$ cat config.mk
export PLATFORM = ihp-sg13g2
export DESIGN_NAME = mul_booth_pp_gen
export DESIGN_NICKNAME = d
export VERILOG_FILES = /design/src/rtl/mul_pkg.sv /design/src/rtl/booth_pp_sel.sv /design/src/rtl/mul_booth_pp_gen.sv
export SDC_FILE = /design/constraint.sdc
export NUM_CORES = 2
export LEC_CHECK = 0
export ABC_AREA = 1
export BUFFER_PORTS_ARGS = -buffer_cell sg13g2_buf_4
export CORE_UTILIZATION = 45
export DETAILED_ROUTE_END_ITERATION = 10
export PLACE_DENSITY_LB_ADDON = 0.25
export SYNTH_ARGS = -nofsm -noshare
export SYNTH_HDL_FRONTEND = slang
export SYNTH_HIERARCHICAL = 1
export SYNTH_SLANG_ARGS = --single-unit
export TNS_END_PERCENT = 10
$ cat constraint.sdc
create_clock -name clk -period 4.8 [get_ports clk]
set_input_delay 0.96 -clock clk [delete_from_list [all_inputs] [get_ports clk]]
set_output_delay 0.96 -clock clk [all_outputs]
set_load 0.01 [all_outputs]
$ cat src/rtl/mul_pkg.sv
// Shared types for the Booth multiplier front end.
// Operand encodings, widths and the Booth select decode.
package mul_pkg;

  localparam int XLEN   = 32;
  localparam int MUL_N  = 68;
  localparam int PP_NUM = 17;

  localparam logic [1:0] MUL_OP_MUL    = 2'b00;
  localparam logic [1:0] MUL_OP_MULH   = 2'b01;
  localparam logic [1:0] MUL_OP_MULHSU = 2'b10;
  localparam logic [1:0] MUL_OP_MULHU  = 2'b11;

  typedef enum logic [2:0] {
    BS_ZERO,
    BS_POS1,
    BS_POS2,
    BS_NEG1,
    BS_NEG2
  } booth_sel_e;

  // Radix-4 recode of {b[2i+1], b[2i], b[2i-1]}
  function automatic booth_sel_e booth_decode(
    input logic [2:0] grp
  );
    booth_sel_e sel;
    unique case (grp)
      3'b001, 3'b010: sel = BS_POS1;
      3'b011:         sel = BS_POS2;
      3'b100:         sel = BS_NEG2;
      3'b101, 3'b110: sel = BS_NEG1;
      default:        sel = BS_ZERO;
    endcase
    return sel;
  endfunction

endpackage

$ cat src/rtl/booth_pp_sel.sv
// One Booth group: picks 0, +-A or +-2A, sign-extended to N bits.
// Negatives are one's complement; the +1 goes in sign_comp.
module booth_pp_sel
  import mul_pkg::*;
#(
  parameter int AW = XLEN + 1,
  parameter int N  = MUL_N
) (
  input  logic [2:0]    i_grp,
  input  logic [AW-1:0] i_a,
  output logic [N-1:0]  o_pp,
  output logic          o_neg
);

  booth_sel_e   w_sel;
  logic [N-1:0] w_a1;
  logic [N-1:0] w_a2;

  assign w_sel = booth_decode(i_grp);
  assign w_a1  = {{(N-AW){i_a[AW-1]}}, i_a};
  assign w_a2  = {w_a1[N-2:0], 1'b0};

  // select the multiple; zero group yields no negation flag
  always_comb begin
    o_pp  = '0;
    o_neg = 1'b0;
    unique case (w_sel)
      BS_POS1: o_pp = w_a1;
      BS_POS2: o_pp = w_a2;
      BS_NEG1: begin
        o_pp  = ~w_a1;
        o_neg = 1'b1;
      end
      BS_NEG2: begin
        o_pp  = ~w_a2;
        o_neg = 1'b1;
      end
      default: o_pp = '0;
    endcase
  end

endmodule

$ cat src/rtl/mul_booth_pp_gen.sv
// Radix-4 Booth partial-product generator, two register stages.
// S1 captures extended operands, S2 holds decoded pp + comp.
module mul_booth_pp_gen #(
  parameter int XLEN   = mul_pkg::XLEN,
  parameter int N      = mul_pkg::MUL_N,
  parameter int PP_NUM = mul_pkg::PP_NUM
) (
  input  logic                  clk,
  input  logic                  rst,
  input  logic                  flush,
  input  logic                  in_valid,
  output logic                  in_ready,
  input  logic [1:0]            in_op,
  input  logic [XLEN-1:0]       in_rs1,
  input  logic [XLEN-1:0]       in_rs2,
  output logic                  out_valid,
  input  logic                  out_ready,
  output logic [1:0]            out_op,
  output logic [PP_NUM*N-1:0]   out_pp,
  output logic [N-1:0]          out_sign_comp
);

  import mul_pkg::*;

  localparam int BW = XLEN + 2;

  if (PP_NUM != (XLEN + 2) / 2 || N < 2 * XLEN + 2) begin : g_bad_cfg
    $error("mul_booth_pp_gen: bad PP_NUM/N for XLEN");
  end

  logic                r_s1_valid;
  logic [XLEN:0]       r_a;
  logic [BW-1:0]       r_b;
  logic [1:0]          r_op;

  logic                w_s2_adv;
  logic                w_s1_adv;
  logic                w_accept;
  logic                w_sa;
  logic                w_sb;
  logic [BW:0]         w_bx;
  logic [N-1:0]        w_raw [PP_NUM];
  logic [PP_NUM-1:0]   w_neg;
  logic [PP_NUM*N-1:0] w_pp;
  logic [N-1:0]        w_comp;

  assign w_s2_adv = !out_valid | out_ready;
  assign w_s1_adv = r_s1_valid & w_s2_adv;
  assign in_ready = !r_s1_valid | w_s2_adv;
  assign w_accept = in_valid & in_ready;

  assign w_sa = (in_op != MUL_OP_MULHU);
  assign w_sb = (in_op == MUL_OP_MUL) | (in_op == MUL_OP_MULH);

  assign w_bx = {r_b, 1'b0};

  for (genvar gi = 0; gi < PP_NUM; gi++) begin : g_pp
    booth_pp_sel #(
      .AW (XLEN + 1),
      .N  (N)
    ) u_sel (
      .i_grp (w_bx[2*gi +: 3]),
      .i_a   (r_a),
      .o_pp  (w_raw[gi]),
      .o_neg (w_neg[gi])
    );
    assign w_pp[gi*N +: N] = w_raw[gi] << (2 * gi);
  end

  // one correction bit at the LSB weight of each negative group
  always_comb begin
    w_comp = '0;
    for (int i = 0; i < PP_NUM; i++) begin
      w_comp[2*i] = w_neg[i];
    end
  end

  // S1 occupancy; flush wins over a same-cycle accept
  always_ff @(posedge clk) begin
    if (rst) begin
      r_s1_valid <= 1'b0;
    end else if (flush) begin
      r_s1_valid <= 1'b0;
    end else if (w_accept) begin
      r_s1_valid <= 1'b1;
    end else if (w_s1_adv) begin
      r_s1_valid <= 1'b0;
    end
  end

  // S1 operand capture with sign extension per op
  always_ff @(posedge clk) begin
    if (w_accept && !flush) begin
      r_a  <= {in_rs1[XLEN-1] & w_sa, in_rs1};
      r_b  <= {{2{in_rs2[XLEN-1] & w_sb}}, in_rs2};
      r_op <= in_op;
    end
  end

  // S2 output register; holds while stalled
  always_ff @(posedge clk) begin
    if (rst) begin
      out_valid     <= 1'b0;
      out_pp        <= '0;
      out_sign_comp <= '0;
      out_op        <= MUL_OP_MUL;
    end else if (flush) begin
      out_valid <= 1'b0;
    end else if (w_s2_adv) begin
      out_valid <= r_s1_valid;
      if (r_s1_valid) begin
        out_pp        <= w_pp;
        out_sign_comp <= w_comp;
        out_op        <= r_op;
      end
    end
  end

endmodule

==> impl_results.md <==
- H-tree lvl count: 5
- Share of total power in the clock network: a little under a third
- Routed wire length: approximately 380,000 um
- Number of hold buffers added after cts: 0
- Failing checks: fanout limit
- Power per Cell Area: roughly 150 nW/um^2
- CTS tree: done
- Final core utilization: 51.82%
- Count of warnings emitted by yosys: 20
- Remaining routing DRC violations: 0
- Via count of the first global-routing pass: 72,660
- Type of origin of the critical path: input port
- Starting DRT DRC Count: 5,319
- Class of the worst hold path: reg2reg
- Die Width: 601.8 um
- Fraction of layout instances using a drive strength above 1: between 20% and 30%
- # Max-Cap Violations: 0
- Cell area after technology mapping: around 140,000 um^2
- Max-fanout violation count: 2
- Metal2 GRT Util: a little under a third
- Final setup viols: 0
- Leakage Power: 10,600 nW
- Total congestion overflow after global routing: 0
- Gate Count Post-Synth: roughly 11,000
- Setup Buffers After CTS: 0
- Gr usage total: 13.03%
- Tmin final: around 2.9 ns
- Summed negative setup slack over all endpoints: 0 ns
- Flop pwr share: 45.7%
- Clock latency on the worst-skew pair: ~0.45 ns
- Clock sink count: 973
- CORE AREA: between 300,000 and 400,000 um^2
- Number of buffers added on ports: a little under 1,000
- Bufs on Longest Clock Path: 4
- Average routed wire per standard cell: about 28 um
- DR WL Metal3: 172,200 um
- Total power consumption of the routed design: around 26 mW
- Critical setup path kind: in2out
- Initial DRT Pass Iterations: 5
- Most Used Layer, Global Route: Metal2
- Final estimated routing congestion in global placement: between 0.6 and 0.7
- Number of gates resized after CTS: 0
- Portion of the clock cycle consumed by the worst path in the final layout: roughly three fifths
- Worst endpoint data arrival time: about 1.9 ns
- Global-route wire length before repair: between 500,000 and 600,000 um
- Switching part of the total: 26.16%
- Critical Path RT: 3.84 ns
- Internal Dissipation: 18.83 mW
- Launching element of the worst setup path: out_ready
- Pin count of the biggest net entering global routing: 34
- IO Pins: about 1,300
- Post-route Metal2 wirelength: roughly 180,000 um
- Switching power of the nets: between 6 and 7 mW
- Number of buffers added by the clock tree synthesis step: around 170
- Setup repair after global routing missed its margin: no
- Capturing element type of the critical path: output pin
- Total Metal4 wirelength after detailed routing: ~22,000 um
- HPWL after detailed placement: approximately 320,000 um
- Number of well taps: 0
- Library cell used as clock root buffer: buf_16
- Layout-stage area growth over the synthesis result: 14.35%
- Logic gate share of total power: around 22%
- Clock Pin Slew Worst Setup and Hold Paths: around 0.03 ns
- Launch point of the worst reg-to-reg path: out_valid
- Top fanout value on the critical path: 8
- Hold Path Origin: r_op[1]
- Die outline height: roughly 600 um
- Rows: about 150
- Result of the run: finished with violations
- Transition time at the pin with the least slew margin: roughly 1.3 ns
- Synthesized area divided by synthesized cell count: approximately 13 um^2
- Metal4 Usage GRT: 0.7292%
- IR drop worst, VDD: about 0.0069 V
- ANT nets after route: 0
- Final net count: between 10,000 and 15,000
- Initial antenna violation count: 2
- Metal3 usage: about a fifth
- Count of final max-slew check failures: 0
- Per-cell via count in the routed design: between 5 and 6
- Worst-case clock skew: between 0.02 and 0.03 ns
- Top achievable clock speed: about 350 MHz
- Via count: around 74,000
- Slew Limit Headroom: between 40% and 50%
- Total Die Area: 362,200 um^2
- Final hold violations: 0
- Starting utilization of the core area: between 40% and 50%
## power groups by stage
stage	Clock (mW)	Sequential (mW)	Combinational [mW]
final	8.13	11.7	5.72
after global routing	8.53	11.7	6.33
after CTS	8.19	11.7	5.65
after detailed placement	0	11.7	5.62
after global placement	0	11.7	5.51
after floorplan	0	11.8	4.35
## worst max-delay path, stage by stage
cell and delay (ns):
buf_4 0.07, inv_1 0.05, nand3_1 0.37, buf_1 0.31, buf_4 0.14
## worst paths after layout
path | endpoint | slack, ns | cells after the start
setup / recovery | in_ready | 1.93 | 5
hold / removal | r_op[1] | 0.30 | 2
setup reg to reg | out_pp[946] | 2.40 | 13
hold reg to reg | r_op[1] | 0.30 | 2
## layout by cell type (no fill, tap or decap)
cell type,instances
nand3_1,2655
mux2_1,17
tiehi,973
tielo,327
nor2_1,1
nand2_2,1022
nor2b_2,140
buf_2,14
buf_16,177
nor2_2,35
a21oi_2,17
buf_4,977
antennanp,1
nand2_1,1703
buf_1,1359
nand2b_1,484
dfrbpq_1,973
inv_1,1470
inv_2,36
a21oi_1,3
nor2b_1,764
nand2b_2,420
## metrics by stage
stage / hold slack, ns / cells / cell area, um^2 / worst slack, ns
after floorplan: 0.2647 / 12430 / 154000 / 2.513
after global placement: 0.2793 / 13390 / 157300 / 1.646
after detailed placement: 0.2880 / 13390 / 157300 / 1.619
after CTS: 0.2967 / 13570 / 165300 / 1.855
after global routing: 0.3192 / 13570 / 165300 / 1.785
final: 0.2960 / 13570 / 165300 / 1.931
## sequential cells by signal, summed over array words and instances, names as in the netlist
register	cells
out_pp	884
r_a	33
r_b	33
out_sign_comp	17
out_op	2
r_op	2
out_valid	1
r_s1_valid	1
## metal layers
| layer | share of wire [%] | vias up |
|---|---|---|
| Metal1 | - | 38050 |
| Metal2 | 49 | 32980 |
| Metal3 | 45 | 2599 |
| Metal4 | 5.8 | 81 |
| Metal5 | 0.18 | - |
## final cells by class
cell class / instances / area [um^2]
Fill cell: 18960 / 153700
Clock buffer: 177 / 8029
Tie cell: 1300 / 9435
Inverter: 1503 / 8246
Multi-Input combinational cell: 7261 / 67740
Sequential cell: 973 / 47670
Antenna cell: 1 / 5.443
Clock inverter: 3 / 16.33
Timing Repair Buffer: 2350 / 24170
Note: power is estimated with default switching activity, not from simulation.
